`src/rtl/instr_fetch_pkg.sv`:
```
`default_nettype none
// ============================================================================
//  Package     : fetch_pkg
//  Description : Constants shared by the instruction fetcher and the 9-bit
//                core. These are the fetcher state encodings, the opcode field
//                values (bits [8:6] of an IIIXXXYYY word) and the halt word.
//  Revision    : 1.0  initial release
// ============================================================================
package fetch_pkg;

    localparam int STATE_W = 4;

    localparam logic [3:0] S_IDLE = 4'd0;   // parked, waiting for Start
    localparam logic [3:0] S_FI   = 4'd1;   // ROM latency for instruction word
    localparam logic [3:0] S_LI   = 4'd2;   // latch instruction word
    localparam logic [3:0] S_FM   = 4'd3;   // ROM latency for immediate word
    localparam logic [3:0] S_LM   = 4'd4;   // latch immediate word
    localparam logic [3:0] S_ISS  = 4'd5;   // present instruction, Run strobe
    localparam logic [3:0] S_IMM  = 4'd6;   // present immediate
    localparam logic [3:0] S_WAIT = 4'd7;   // wait for core Done
    localparam logic [3:0] S_HALT = 4'd8;   // stopped on halt word

    localparam logic [2:0] OPC_MV  = 3'b000;
    localparam logic [2:0] OPC_MVI = 3'b001;
    localparam logic [2:0] OPC_ADD = 3'b010;
    localparam logic [2:0] OPC_SUB = 3'b011;

    localparam logic [8:0] HALT_WORD = 9'h1FF;

endpackage
`default_nettype wire

```
`src/rtl/instr_fetch_if.sv`:
```
`default_nettype none
// ============================================================================
//  Interface   : instr_fetch_if
//  Description : Bus bundle between the fetcher, the instruction ROM and the
//                core.
//                  ADDR  - ROM read address (data returns one cycle later)
//                  ROM_Q - ROM read data
//                  DIN   - word presented to the core
//                  Run   - one-cycle strobe, DIN holds an instruction
//                  Done  - core completion
//                master: the fetcher. slave: the ROM/core side.
//  Revision    : 1.0  initial release
// ============================================================================
interface instr_fetch_if #(
    parameter int ADDR_W = 5,
    parameter int DATA_W = 9
);
    logic [ADDR_W-1:0] ADDR;
    logic [DATA_W-1:0] ROM_Q;
    logic [DATA_W-1:0] DIN;
    logic              Run;
    logic              Done;

    modport master (output ADDR, output DIN, output Run, input ROM_Q, input Done);
    modport slave  (input ADDR, input DIN, input Run, output ROM_Q, output Done);
endinterface
`default_nettype wire

```
`src/rtl/instr_fetch_pc.sv`:
```
`default_nettype none
// ============================================================================
//  Module      : fetch_pc
//  Description : Program counter. It is an ADDR_W-bit up-counter that wraps
//                from 2**ADDR_W-1 to 0.
//                  Clock  - rising-edge clock
//                  Resetn - asynchronous active-low clear
//                  inc    - synchronous increment enable
//                  count  - current counter value
//  Revision    : 1.0  initial release
// ============================================================================
module fetch_pc #(
    parameter int ADDR_W = 5
) (
    input  logic              Clock,
    input  logic              Resetn,
    input  logic              inc,
    output logic [ADDR_W-1:0] count
);

    logic [ADDR_W-1:0] r_count;

    // Wrap-around comes free from the fixed-width add.
    always_ff @(posedge Clock or negedge Resetn) begin
        if (!Resetn) begin
            r_count <= '0;
        end else if (inc) begin
            r_count <= r_count + 1'b1;
        end
    end

    assign count = r_count;

endmodule
`default_nettype wire

```
`src/rtl/instr_fetch.sv`:
```
`default_nettype none
// ============================================================================
//  Module      : instr_fetch
//  Description : Feeds the 9-bit core. The block steps a PC through a
//                synchronous-read ROM and presents each instruction on DIN
//                with a one-cycle Run strobe. For mvi, the block presents the
//                immediate word on the following cycle. After each
//                instruction, the block waits for the core Done.
//                Ports:
//                  Clock  - rising-edge clock
//                  Resetn - asynchronous active-low reset
//                  Start  - level: run program / stop after current instr
//                  bus    - instr_fetch_if.master (ADDR, ROM_Q, DIN, Run, Done)
//                  Busy   - high outside S_IDLE (and S_HALT)
//                  PC     - address of the next instruction to fetch
//                Configuration macro:
//                  FETCH_HALT_EN - the ROM word 9'h1FF parks the fetcher in
//                                  S_HALT. Only Resetn releases it.
//  Revision    : 1.0  initial release
// ============================================================================
module instr_fetch
    import fetch_pkg::*;
#(
    parameter int         ADDR_W  = 5,
    parameter int         DATA_W  = 9,
    parameter logic [2:0] MVI_OPC = OPC_MVI
) (
    input  logic              Clock,
    input  logic              Resetn,
    input  logic              Start,
    instr_fetch_if.master     bus,
    output logic              Busy,
    output logic [ADDR_W-1:0] PC
);

    logic [STATE_W-1:0] r_state;
    logic [STATE_W-1:0] w_next;
    logic [DATA_W-1:0]  r_instr;
    logic [DATA_W-1:0]  r_imm;
    logic [DATA_W-1:0]  r_last;     // last word actually driven to the core
    logic [ADDR_W-1:0]  w_pc;
    logic               w_inc;
    logic               w_rom_mvi;
    logic               w_instr_mvi;
    logic               w_rom_halt;

    assign w_rom_mvi   = (bus.ROM_Q[DATA_W-1 -: 3] == MVI_OPC);
    assign w_instr_mvi = (r_instr[DATA_W-1 -: 3] == MVI_OPC);

`ifdef FETCH_HALT_EN
    assign w_rom_halt = (bus.ROM_Q == DATA_W'(HALT_WORD));
`else
    assign w_rom_halt = 1'b0;
`endif

    // PC advances once for the instruction word and once for the immediate.
    // A halt word leaves the PC pointing at the halt word.
    assign w_inc = ((r_state == S_LI) && !w_rom_halt) || (r_state == S_LM);

    fetch_pc #(.ADDR_W(ADDR_W)) u_pc (
        .Clock  (Clock),
        .Resetn (Resetn),
        .inc    (w_inc),
        .count  (w_pc)
    );

    always_comb begin
        w_next = r_state;
        case (r_state)
            S_IDLE: if (Start) w_next = S_FI;
            S_FI:   w_next = S_LI;
            S_LI: begin
                if (w_rom_halt)     w_next = S_HALT;
                else if (w_rom_mvi) w_next = S_FM;
                else                w_next = S_ISS;
            end
            S_FM:   w_next = S_LM;
            S_LM:   w_next = S_ISS;
            S_ISS:  w_next = w_instr_mvi ? S_IMM : S_WAIT;
            S_IMM:  w_next = S_WAIT;
            // Done is only looked at here. A Done in any other state,
            // including the Run cycle, is dropped.
            S_WAIT: if (bus.Done) w_next = Start ? S_FI : S_IDLE;
`ifdef FETCH_HALT_EN
            S_HALT: w_next = S_HALT;
`endif
            default: w_next = S_IDLE;
        endcase
    end

    always_ff @(posedge Clock or negedge Resetn) begin
        if (!Resetn) begin
            r_state <= S_IDLE;
            r_instr <= '0;
            r_imm   <= '0;
            r_last  <= '0;
        end else begin
            r_state <= w_next;
            if (r_state == S_LI)  r_instr <= bus.ROM_Q;
            if (r_state == S_LM)  r_imm   <= bus.ROM_Q;
            if (r_state == S_ISS) r_last  <= r_instr;
            if (r_state == S_IMM) r_last  <= r_imm;
        end
    end

    // The PC has not yet advanced in S_LI. An mvi needs its immediate address
    // on the bus now, so the ROM data arrives for S_FM/S_LM.
    assign bus.ADDR = ((r_state == S_LI) && w_rom_mvi) ? (w_pc + 1'b1) : w_pc;

    assign bus.DIN  = (r_state == S_ISS) ? r_instr :
                      (r_state == S_IMM) ? r_imm   : r_last;
    assign bus.Run  = (r_state == S_ISS);
    assign Busy     = (r_state != S_IDLE) && (r_state != S_HALT);
    assign PC       = w_pc;

endmodule
`default_nettype wire
```
`src/flat_wrapper.sv`:
```
// flat-port wrapper written by rule: the top's interface ports become plain ports
module instr_fetch_flat import fetch_pkg::*;
#(
    parameter int         ADDR_W  = 5,
    parameter int         DATA_W  = 9,
    parameter logic [2:0] MVI_OPC = OPC_MVI
)
  (Clock, Resetn, Start, Busy, PC, bus_ADDR, bus_DIN, bus_Run, bus_ROM_Q, bus_Done);
  instr_fetch_if #(.ADDR_W(ADDR_W), .DATA_W(DATA_W)) bus_i ();
  input  logic Clock;
  input  logic Resetn;
  input  logic Start;
  output logic Busy;
  output logic [ADDR_W-1:0] PC;
  output wire logic [$bits(bus_i.ADDR)-1:0] bus_ADDR;
  output wire logic [$bits(bus_i.DIN)-1:0] bus_DIN;
  output wire logic [$bits(bus_i.Run)-1:0] bus_Run;
  input wire logic [$bits(bus_i.ROM_Q)-1:0] bus_ROM_Q;
  input wire logic [$bits(bus_i.Done)-1:0] bus_Done;
  assign bus_ADDR = bus_i.ADDR;
  assign bus_DIN = bus_i.DIN;
  assign bus_Run = bus_i.Run;
  assign bus_i.ROM_Q = bus_ROM_Q;
  assign bus_i.Done = bus_Done;
  instr_fetch #(.ADDR_W(ADDR_W), .DATA_W(DATA_W), .MVI_OPC(MVI_OPC)) u_core (.Clock(Clock), .Resetn(Resetn), .Start(Start), .bus(bus_i), .Busy(Busy), .PC(PC));
endmodule
```
`config.mk`:
```
export PLATFORM = asap7
export DESIGN_NAME = instr_fetch_flat
export DESIGN_NICKNAME = d
export VERILOG_FILES = /design/src/rtl/instr_fetch_pkg.sv /design/src/rtl/instr_fetch_if.sv /design/src/rtl/instr_fetch_pc.sv /design/src/rtl/instr_fetch.sv /design/src/flat_wrapper.sv
export SDC_FILE = /design/constraint.sdc
export NUM_CORES = 1
export LEC_CHECK = 0
export ABC_AREA = 1
export ABC_CLOCK_PERIOD_IN_PS = 180
export BUFFER_PORTS_ARGS = -buffer_cell BUFx4_ASAP7_75t_R
export CAP_MARGIN = 30
export CORE_ASPECT_RATIO = 0.75
export CORE_MARGIN = 0.75
export CORE_UTILIZATION = 30
export CORNER = BC
export CTS_CLUSTER_SIZE = 30
export DETAILED_ROUTE_END_ITERATION = 8
export PLACE_DENSITY = 0.48
export SETUP_SLACK_MARGIN = 15.0
export SLEW_MARGIN = 20
export SYNTH_ARGS = -nofsm -noshare
export SYNTH_HDL_FRONTEND = slang
export SYNTH_SLANG_ARGS = --single-unit
```
`constraint.sdc`:
```
# times in ps, capacitances in fF
create_clock -name Clock -period 180 [get_ports Clock]
set_clock_uncertainty 20 [all_clocks]
set_input_delay 0 -clock Clock [delete_from_list [all_inputs] [get_ports Clock]]
set_output_delay 0 -clock Clock [all_outputs]
set_load 10 [all_outputs]
```
==> flow_metrics.tcl, run 1 <==
set metrics [dict create \
    outcome "finished, violations left" \
    violations "negative setup slack" \
    setup.worst_path.end "bus_DIN[4]" \
    worstRegToRegCells 9 \
    share_seq_of_total_power_pct 20.2 \
    gp_congestion 0.519 \
    timing.slew.headroom_pct 62.6 \
    hold_violations 0 \
    clock_root_buffer_master "BUFx4_ASAP7_75t_R" \
    core_area_sq_um 94.9 \
    worst-endpoint-arrival_ps 207 \
    number_of_global_route_vias_before_repair 2315 \
    effective_utilization_at_floorplan_pct 30.7 \
    drive_gt1_share_pct 52.9 \
    boundaryPins 34 \
    cp-end-kind "primary output" \
    worst_skew_late_latency_ps 42 \
    average_wire_per_cell_in_the_routed_design_um 1.39 \
    synthesis.instances 206 \
    ir_drop_mv 9.30 \
    m3_length_um 287 \
    area.growth.synth_to_final_pct 66.8 \
    synthSimpleGateAreaFrac_pct 27.6 \
    max_clock_freq_ghz 4.41 \
    final_max_slew_viol_count 0 \
    hpwlAfterDp_um 416 \
    placed_area_sq_um 38.6 \
    utilization_pct 51.2 \
    routed_via_density 5.23 \
    worstSetupStartpoint "u_core.r_state[0]$_DFFE_PN0P_" \
    fin_hold_ws_ps 2.33 \
    ys_seq_area_share_pct 45.6 \
    final-setup-viol-count 51 \
    power.static_leakage_nw 30.6 \
    postRouteWirelength_um 619 \
    drv.max_cap_violation_count 0 \
    post_layout_minimum_cycle_time_ps 227 \
    p_sw_mw 1.32 \
    power_density_nw_per_um2 58200 \
    layout.cells.most_common_list "52 x BUFx2_ASAP7_75t_R, 40 x BUFx3_ASAP7_75t_R, 35 x DFFASRHQNx1_ASAP7_75t_R, 35 x TIEHIx1_ASAP7_75t_R, 28 x BUFx6f_ASAP7_75t_R" \
    placement.setup.worst_slack_ps -12.7 \
    criticalPathCategory "reg -> out" \
    yosys_register_bits 35 \
    cts-htree-levels 2 \
    sw_frac_of_total_pct 46.6 \
    synth-adder-area-share_pct 0 \
    die_h_um 10.0 \
    worst-slew-pin-transition_ps 120 \
    internal_power_mw 1.51 \
    avgSynthCellArea_sq_um 0.141 \
    power.share.clock_pct 7.9 \
    power.share.combinational_pct 71.9 \
    worst-endpoint-required_ps 160 \
    firstDrtPassIters 2 \
    antenna_violating_nets_post_route 0 \
    die_area_sq_um 129 \
    layout_worst_path_cycle_share_pct 126 \
    rsz0062_at_grt "true" \
    global_route_wire_length_before_repair_mm 1.05 \
    ys_warn_count 1 \
    timing.critical_path.from_type "register" \
    clkSinkCount 35 \
    yosys.area_share.xor_xnor_pct 3.36 \
    antennaDiodeCount 0 \
    fillerInstances 517 \
    yosys.cell_types.count 28 \
    finalInstanceArea_sq_um 48.6 \
    cp_max_fo 5 \
    drc_errors 0 \
    r2r-start "u_core.r_state[1]$_DFFE_PN0P_" \
    m4_length_um 45 \
    drt_iter0_markers 72 \
    syn_area_sq_um 29.1 \
    global_route.overflow_total 0 \
    num-nets-final 394 \
    r2r_end "u_core.u_pc.count[1]$_DFFE_PN0P_" \
    groute.usage.overall_pct 6.56 \
    clk_pin_slew_ps 18 \
    reg2reg_slack_ps -19 \
    m2Wirelength_um 268 \
    floorplan.die.width_um 12.9 \
    layout_commonest_cell "BUFx2_ASAP7_75t_R" \
    cts_tree "done" \
    timing.final.ws_setup_ps -46.7 \
    dominant_combinational_cell_family_by_area_after_synthesis "simple AND/OR/NAND/NOR gates" \
    row_count 31 \
    grt_start_max_net_pins 36 \
    share_of_the_synthesized_area_in_compound_gates_ao_oa_aoi_oai_pct 15.3 \
    portBuffers 33 \
    min_path_type "in -> reg" \
    vias 2323 \
    cts-root-to-sink-buffers 2 \
    cts_buffer_count 5 \
]
[worst min path at each step]
stage            startpoint                           end  slack [ps]  cells past startpoint
2_1_floorplan        Resetn   u_core.r_imm[0]$_DFFE_PN0P_         -37                      0
3_3_place_gp         Resetn  u_core.r_last[6]$_DFFE_PN0P_          -6                      1
3_5_place_dp         Resetn  u_core.r_last[6]$_DFFE_PN0P_          -6                      1
4_1_cts        bus_ROM_Q[5]   u_core.r_imm[5]$_DFFE_PN0P_           1                      6
5_1_grt        bus_ROM_Q[5]   u_core.r_imm[5]$_DFFE_PN0P_           1                      6
6_report       bus_ROM_Q[5]   u_core.r_imm[5]$_DFFE_PN0P_           2                      6
[flip-flops by register name, summed over array words and instances (netlist names)]
signal             count
u_core.r_last          9
u_core.u_pc.count      5
u_core.r_instr         9
u_core.r_state         3
u_core.r_imm           9
[critical path: stages, from the launching register on]
cell	delay [ps]
DFFASRHQNx1_ASAP7_75t_R	51
INVx4_ASAP7_75t_R	10
NOR2x2_ASAP7_75t_R	13
NAND2x2_ASAP7_75t_R	19
BUFx6f_ASAP7_75t_R	20
NOR2x1_ASAP7_75t_R	10
AOI21x1_ASAP7_75t_R	16
NAND2x2_ASAP7_75t_R	8
BUFx6f_ASAP7_75t_R	16
[synth_stat cells]
cell type	instances	area share, %
BUFx6f_ASAP7_75t_R	2	1.0
OAI21x1_ASAP7_75t_R	7	2.8
BUFx3_ASAP7_75t_R	2	0.60
OR3x1_ASAP7_75t_R	2	0.60
NAND2x1_ASAP7_75t_R	37	11
XNOR2x2_ASAP7_75t_R	1	0.55
TIEHIx1_ASAP7_75t_R	1	0.15
NOR2x1_ASAP7_75t_R	26	7.8
XOR2x2_ASAP7_75t_R	4	2.2
OR4x1_ASAP7_75t_R	1	0.35
XOR2x1_ASAP7_75t_R	1	0.60
NOR2x2_ASAP7_75t_R	2	1.0
BUFx12f_ASAP7_75t_R	1	0.90
BUFx2_ASAP7_75t_R	2	0.50
OR2x2_ASAP7_75t_R	1	0.30
AO21x1_ASAP7_75t_R	19	5.7
NOR3x1_ASAP7_75t_R	1	0.55
INVx6_ASAP7_75t_R	1	0.40
INVx1_ASAP7_75t_R	29	4.4
OA21x2_ASAP7_75t_R	1	0.35
AND3x1_ASAP7_75t_R	7	2.1
NAND3x1_ASAP7_75t_R	4	2.2
AO31x2_ASAP7_75t_R	1	0.80
DFFASRHQNx1_ASAP7_75t_R	35	46
AND2x4_ASAP7_75t_R	1	0.50
AOI21x1_ASAP7_75t_R	14	5.6
INVx4_ASAP7_75t_R	1	0.30
NAND2x2_ASAP7_75t_R	2	1.0
[logic make-up (layout without fill, tap and decap cells)]
kind of cell,count (synthesis),in the layout
buffers and inverters,38,179
AND/OR/NAND/NOR,84,85
XOR/XNOR,6,6
AO/OA/AOI/OAI,42,42
flip-flops,35,35
other,1,35
[timing repair]
action                                  4_1_cts  5_1_grt
hold buffers                                 51        0
setup buffers                                14        6
hold endpoints to repair                     56        0
cloned                                        2        1
gates resized for setup                      70       17
pin swaps                                    19        8
endpoints found under the setup margin       51       53
[stage by stage]
step / TNS, ps / instances / power [mW]
2_1_floorplan: -310 / 240 / 1.81
3_3_place_gp: -132 / 362 / 2.21
3_5_place_dp: -156 / 362 / 2.21
4_1_cts: -839 / 437 / 2.78
5_1_grt: -1203 / 444 / 2.92
6_report: -914 / 444 / 2.82
[cell type report]
| type | count | area, sq um | share of cell area (%) |
|---|---|---|---|
| flip-flops and latches | 35 | 13.3 | 27.3 |
| inverters | 31 | 1.55 | 3.18 |
| tie cells | 35 | 1.53 | 3.15 |
| multi-input cells | 133 | 15.5 | 32.0 |
| clock buffers | 7 | 0.816 | 1.68 |
| repair buffers | 140 | 14.0 | 28.7 |
| clock inverters | 1 | 0.0875 | 0.180 |
| well taps | 62 | 1.81 | 3.72 |
[layer usage]
metal	track usage, %	part of all wire, %
M2	15.4	43
M3	12.3	46
M4	2.52	7.3
M5	1.95	2.9
M6	0	0
M7	0	0
[power by group through the flow]
stage	registers, mW	logic, mW	clock network [mW]
after CTS	0.570	1.99	0.226
final	0.571	2.03	0.222
after global routing	0.580	2.11	0.238
after global placement	0.568	1.64	0
after detailed placement	0.568	1.64	0
after floorplan	0.574	1.23	0
Note: power is estimated with default switching activity, not from simulation.
==> run 2: changes to the inputs <==
Settings changed: CORE_UTILIZATION 30 to 52, PLACE_DENSITY 0.48 to 0.75.
==> flow_metrics.tcl, run 2 (synthesis results as in run 1) <==
set metrics [dict create \
    drv.max_cap_violation_count 0 \
    power.share.combinational_pct 72.6 \
    die_area_sq_um 80.9 \
    max_clock_freq_ghz 4.30 \
    p_sw_mw 1.36 \
    drive_gt1_share_pct 52.5 \
    placement.setup.worst_slack_ps -8.61 \
    power.share.clock_pct 7.3 \
    worst_skew_late_latency_ps 40 \
    crit_path_max_incr_delay_ps 55 \
    cts-root-to-sink-buffers 2 \
    finalInstanceArea_sq_um 48.4 \
    timing.final.ws_setup_ps -52.6 \
    sw_frac_of_total_pct 47.0 \
    timing.slew.headroom_pct 63.3 \
    post_layout_minimum_cycle_time_ps 233 \
    worst-endpoint-arrival_ps 213 \
    crit_path_top_delay_cell "DFFASRHQNx1_ASAP7_75t_R" \
    cp_max_fo 7 \
    grt_start_max_net_pins 36 \
    hp-start "bus_ROM_Q[2]" \
    power.static_leakage_nw 30.6 \
    vias 2665 \
    worstRegToRegCells 9 \
    outcome "finished, violations left" \
    floorplan.die.width_um 10.1 \
    area.growth.synth_to_final_pct 66.5 \
    timing.critical_path.from_type "register" \
    global_route_wire_length_before_repair_mm 1.12 \
    m4_length_um 99 \
    global_route.overflow_total 0 \
    worst-endpoint-required_ps 160 \
    clk_pin_slew_ps 28 \
    portBuffers 33 \
    final-setup-viol-count 51 \
    share_seq_of_total_power_pct 20.1 \
    gp_congestion 0.543 \
    criticalPathCategory "reg -> out" \
    hpwlAfterDp_um 390 \
    fin_setup_tns_ps -1357 \
    m3_length_um 425 \
    hold_violations 0 \
    utilization_pct 90.9 \
    internal_power_mw 1.54 \
    routed_via_density 6.15 \
    biggestRegsByFlops "u_core.r_imm: 9 flops, u_core.r_instr: 9 flops, u_core.r_last: 9 flops" \
    boundaryPins 34 \
    layout_worst_path_cycle_share_pct 129 \
    placed_area_sq_um 37.9 \
    antenna_violating_nets_post_route 0 \
    power_density_nw_per_um2 59900 \
    violations "negative setup slack" \
    core_area_sq_um 53.3 \
    firstDrtPassIters 4 \
    power.total_mw 2.90 \
    die_h_um 7.98 \
    clock_root_buffer_master "BUFx2_ASAP7_75t_R" \
    number_of_global_route_vias_before_repair 2418 \
    crit_family "flip-flops" \
    average_wire_per_cell_in_the_routed_design_um 1.90 \
    rsz0062_at_grt "true" \
    worst-slew-pin-transition_ps 117 \
    fillerInstances 154 \
    min_path_cells 6 \
    effective_utilization_at_floorplan_pct 54.6 \
    hold_end "u_core.r_imm[2]$_DFFE_PN0P_" \
    ir_drop_mv 26.7 \
    r2r-start "u_core.r_state[1]$_DFFE_PN0P_" \
    cp_cell_sequence "INVx4, NOR2x2, NAND2x2, BUFx6f, NOR2x2, AOI21x1, NAND2x2, BUFx6f" \
    num-nets-final 399 \
    r2r_end "u_core.u_pc.count[3]$_DFFE_PN0P_" \
    final_max_slew_viol_count 0 \
    postRouteWirelength_um 823 \
    reg2reg_slack_ps -31 \
    layout.cells.most_common_list "56 x BUFx2_ASAP7_75t_R, 41 x BUFx3_ASAP7_75t_R, 36 x BUFx6f_ASAP7_75t_R" \
    groute.usage.overall_pct 11.3 \
    cts_buffer_count 5 \
    clkSinkCount 35 \
    m2Wirelength_um 271 \
    min_path_type "in -> reg" \
    row_count 23 \
    cp-end-kind "primary output" \
    layout_commonest_cell "BUFx2_ASAP7_75t_R" \
    cts-htree-levels 2 \
    drc_errors 0 \
    worstPathBufferInverterCount 3 \
    drt_iter0_markers 32 \
    cts_tree "done" \
    antennaDiodeCount 0 \
]
## run 2: routing by layer
layer  GRT usage [%]  vias to the layer above  share of wire, %
M3              23.4                      237                52
M7                 0                        -                 0
M1                 -                      961                 -
M6                 0                        0                 0
M2              25.5                     1434                33
M5              2.59                        0               3.2
M4              3.49                       33                12
## run 2: worst max path at each step
stage | startpoint | endpoint | slack (ps) | cells past startpoint
6_report | u_core.r_state[0]$_DFFE_PN0P_ | bus_DIN[4] | -53 | 8
4_1_cts | u_core.r_state[0]$_DFFE_PN0P_ | bus_ADDR[0] | -45 | 7
2_1_floorplan | u_core.r_state[0]$_DFFE_PN0P_ | bus_ADDR[0] | -23 | 6
3_5_place_dp | u_core.r_state[0]$_DFFE_PN0P_ | bus_DIN[2] | -9 | 8
5_1_grt | u_core.r_state[0]$_DFFE_PN0P_ | bus_DIN[4] | -61 | 8
3_3_place_gp | u_core.r_state[0]$_DFFE_PN0P_ | bus_DIN[2] | -7 | 8
## run 2: stage by stage
| step | hold slack (ps) | instances |
|---|---|---|
| 2_1_floorplan | -36.9 | 240 |
| 4_1_cts | 1.00 | 417 |
| 6_report | 5.44 | 433 |
| 5_1_grt | 4.76 | 433 |
| 3_5_place_dp | -6.51 | 343 |
| 3_3_place_gp | -7.11 | 343 |
## run 2: cell type report
class                   instances  area, sq um  area share [%]
well taps                      46         1.34            2.77
repair buffers                146         14.7            30.4
clock buffers                   7        0.773            1.59
flip-flops and latches         35         13.3            27.4
multi-input cells             132         15.2            31.4
clock inverters                 1       0.0729           0.150
inverters                      31         1.53            3.16
tie cells                      35         1.53            3.16
## run 2: power groups by stage
stage	clock network (mW)	logic [mW]	registers, mW
global placement	0	1.63	0.567
finish	0.211	2.11	0.582
floorplan	0	1.23	0.574
detailed placement	0	1.63	0.569
global route	0.217	2.17	0.589
CTS	0.208	1.91	0.564
## run 2: timing repair
| item | 4_1_cts | 5_1_grt |
|---|---|---|
| resized for setup | 58 | 30 |
| endpoints found under the setup margin | 50 | 54 |
| gates cloned | 1 | 1 |
| hold endpoints to repair | 56 | 3 |
| pin swaps | 9 | 19 |
| hold buffers | 50 | 1 |
| setup buffers | 15 | 14 |
## run 2: worst min-delay path: stages
cell                delay [ps]
BUFx2_ASAP7_75t_R           10
BUFx2_ASAP7_75t_R           12
BUFx2_ASAP7_75t_R           12
BUFx4_ASAP7_75t_R           17
BUFx2_ASAP7_75t_R           13
AO21x1_ASAP7_75t_R          14
==> run 3: changes to the inputs <==
Settings changed: CTS_BUF_LIST set to BUFx16f_ASAP7_75t_R.
==> flow_metrics.tcl, run 3 (synthesis results as in run 1) <==
set metrics [dict create \
    outcome "finished, violations left" \
    violations "negative setup slack" \
    clock_root_buffer_master "BUFx16f_ASAP7_75t_R" \
    drc_errors 0 \
    cp_max_fo 6 \
    cp_cell_sequence "INVx4, NOR2x2, NAND2x2, INVx6, NAND2x2, XOR2x2, BUFx6f" \
    groute.usage.overall_pct 10.5 \
    clkSinkCount 35 \
    worst-endpoint-required_ps 160 \
    core_area_sq_um 53.3 \
    layout_worst_path_cycle_share_pct 120 \
    rsz0062_at_grt "true" \
    num-nets-final 370 \
    drt_iter0_markers 13 \
    clk_pin_slew_ps 10 \
    hold_violations 0 \
    crit_path_frequent_cell "NAND2x2_ASAP7_75t_R" \
    grt_start_max_net_pins 36 \
    average_wire_per_cell_in_the_routed_design_um 1.55 \
    utilization_pct 86.1 \
    min_path_type "in -> reg" \
    final-setup-viol-count 41 \
    seqCellArea_sq_um 13.3 \
    criticalPathCategory "reg -> out" \
    crit_path_top_delay_cell "DFFASRHQNx1_ASAP7_75t_R" \
    die_area_sq_um 80.9 \
    global_route_wire_length_before_repair_mm 1.05 \
    drive_gt1_share_pct 45.0 \
    placed_area_sq_um 37.9 \
    power_density_nw_per_um2 62600 \
    routed_via_density 5.82 \
    global_route.overflow_total 0 \
    firstDrtPassIters 4 \
    multiInputGateArea_sq_um 14.5 \
    layoutNonFillerInstCount 404 \
    boundaryPins 34 \
    timing.final.ws_setup_ps -36.0 \
    final_max_slew_viol_count 0 \
    gp_congestion 0.543 \
    worst-endpoint-arrival_ps 196 \
    worst-slew-pin-transition_ps 117 \
    drv.max_cap_violation_count 0 \
    crit_path_max_incr_delay_ps 50 \
    hpwlAfterDp_um 390 \
    worst_skew_late_latency_ps 32 \
    antenna_violating_nets_post_route 0 \
    timing.critical_path.from_type "register" \
    number_of_global_route_vias_before_repair 2308 \
    timing.slew.headroom_pct 63.6 \
    area.growth.synth_to_final_pct 57.8 \
    floorplan.die.width_um 10.1 \
    cts-htree-levels 2 \
    reg2reg_slack_ps -19 \
    post_layout_minimum_cycle_time_ps 216 \
    die_h_um 7.98 \
    power.static_leakage_nw 28.8 \
    cts-root-to-sink-buffers 2 \
    ir_drop_mv 27.3 \
    biggestRegsByFlops "u_core.r_imm: 9 flops, u_core.r_instr: 9 flops, u_core.r_last: 9 flops" \
    cp-end-kind "primary output" \
    antennaDiodeCount 0 \
    placedCellCount 343 \
    finalInstanceArea_sq_um 45.9 \
    row_count 23 \
    fillerInstances 206 \
    layout.cells.most_common_list "35 x BUFx2_ASAP7_75t_R, 35 x BUFx3_ASAP7_75t_R, 35 x DFFASRHQNx1_ASAP7_75t_R, 35 x TIEHIx1_ASAP7_75t_R" \
    vias 2351 \
    postRouteWirelength_um 625 \
    cts_buffer_count 5 \
    portBuffers 33 \
    max_clock_freq_ghz 4.63 \
    effective_utilization_at_floorplan_pct 54.6 \
    cts_tree "done" \
]
## run 3: cell types whose count changed in the layout (fill, tap and decap cells not counted), moves of 2 or more
cell	delta
NOR2x2_ASAP7_75t_R	-9
BUFx4_ASAP7_75t_R	+3
INVx1_ASAP7_75t_R	+3
BUFx4f_ASAP7_75t_R	-2
BUFx2_ASAP7_75t_R	-21
BUFx3_ASAP7_75t_R	-6
BUFx16f_ASAP7_75t_R	+5
BUFx6f_ASAP7_75t_R	-8
NOR2x1_ASAP7_75t_R	+9
## run 3: layout make-up
cell class | instances | area share (%)
Clock buffer | 5 | 3.49
Clock inverter | 3 | 0.413
Inverter | 31 | 3.24
Multi-Input combinational cell | 132 | 31.7
Sequential cell | 35 | 28.9
Tap cell | 46 | 2.92
Tie cell | 35 | 3.33
Timing Repair Buffer | 117 | 26.0
## run 3: path summary, 6_finish.rpt
kind,start,end,depth (start not counted)
worst min register to register,u_core.r_instr[0]$_DFFE_PN0P_,u_core.r_instr[0]$_DFFE_PN0P_,2
worst min-delay path,bus_ROM_Q[1],u_core.r_imm[1]$_DFFE_PN0P_,5
worst max-delay path,u_core.r_state[0]$_DFFE_PN0P_,bus_ADDR[0],7
max in group asynchronous,Resetn,u_core.r_last[2]$_DFFE_PN0P_,4
min in group asynchronous,Resetn,u_core.u_pc.count[2]$_DFFE_PN0P_,4
worst max register to register,u_core.r_state[0]$_DFFE_PN0P_,u_core.r_instr[6]$_DFFE_PN0P_,8
## run 3: critical path, delay by kind of cell (launching register included)
family        cells  cell delay (ps)
flops             1               50
buf+inv           3               33
simple gates      3               47
xor+xnor          1               29
## run 3: layer usage
| metal | wire length [um] | share of wire (%) | track usage, % | up-vias |
|---|---|---|---|---|
| M1 | - | - | - | 904 |
| M2 | 222 | 36 | 23.6 | 1266 |
| M3 | 315 | 50 | 21.3 | 157 |
| M4 | 67 | 11 | 3.75 | 24 |
| M5 | 19 | 3.0 | 2.42 | 0 |
| M6 | 0 | 0 | 0 | 0 |
| M7 | 0 | 0 | 0 | - |
## run 3: what timing repair did
| action | CTS | global route |
|---|---|---|
| pin swaps | 4 | 4 |
| setup buffers | 11 | 5 |
| hold buffers | 35 | 0 |
| gates resized for setup | 54 | 6 |
| hold endpoints to repair | 56 | 0 |
| endpoints found under the setup margin | 50 | 51 |
| cloned | 2 | 0 |
## run 3: per-stage QoR
| step | TNS, ps | power (mW) | hold WS, ps | worst slack (ps) |
|---|---|---|---|---|
| 2_1_floorplan | -310 | 1.81 | -36.9 | -22.7 |
| 3_5_place_dp | -105 | 2.20 | -6.51 | -8.61 |
| 6_report | -762 | 2.87 | 3.15 | -36.0 |
| 3_3_place_gp | -73.2 | 2.19 | -7.11 | -6.73 |
| 4_1_cts | -617 | 2.83 | 3.19 | -33.3 |
| 5_1_grt | -1032 | 2.96 | 4.22 | -42.2 |
## run 3: where the power goes
group          internal, mW  switching, mW
sequential            0.485         0.0842
clock                 0.259          0.132
combinational         0.844           1.07
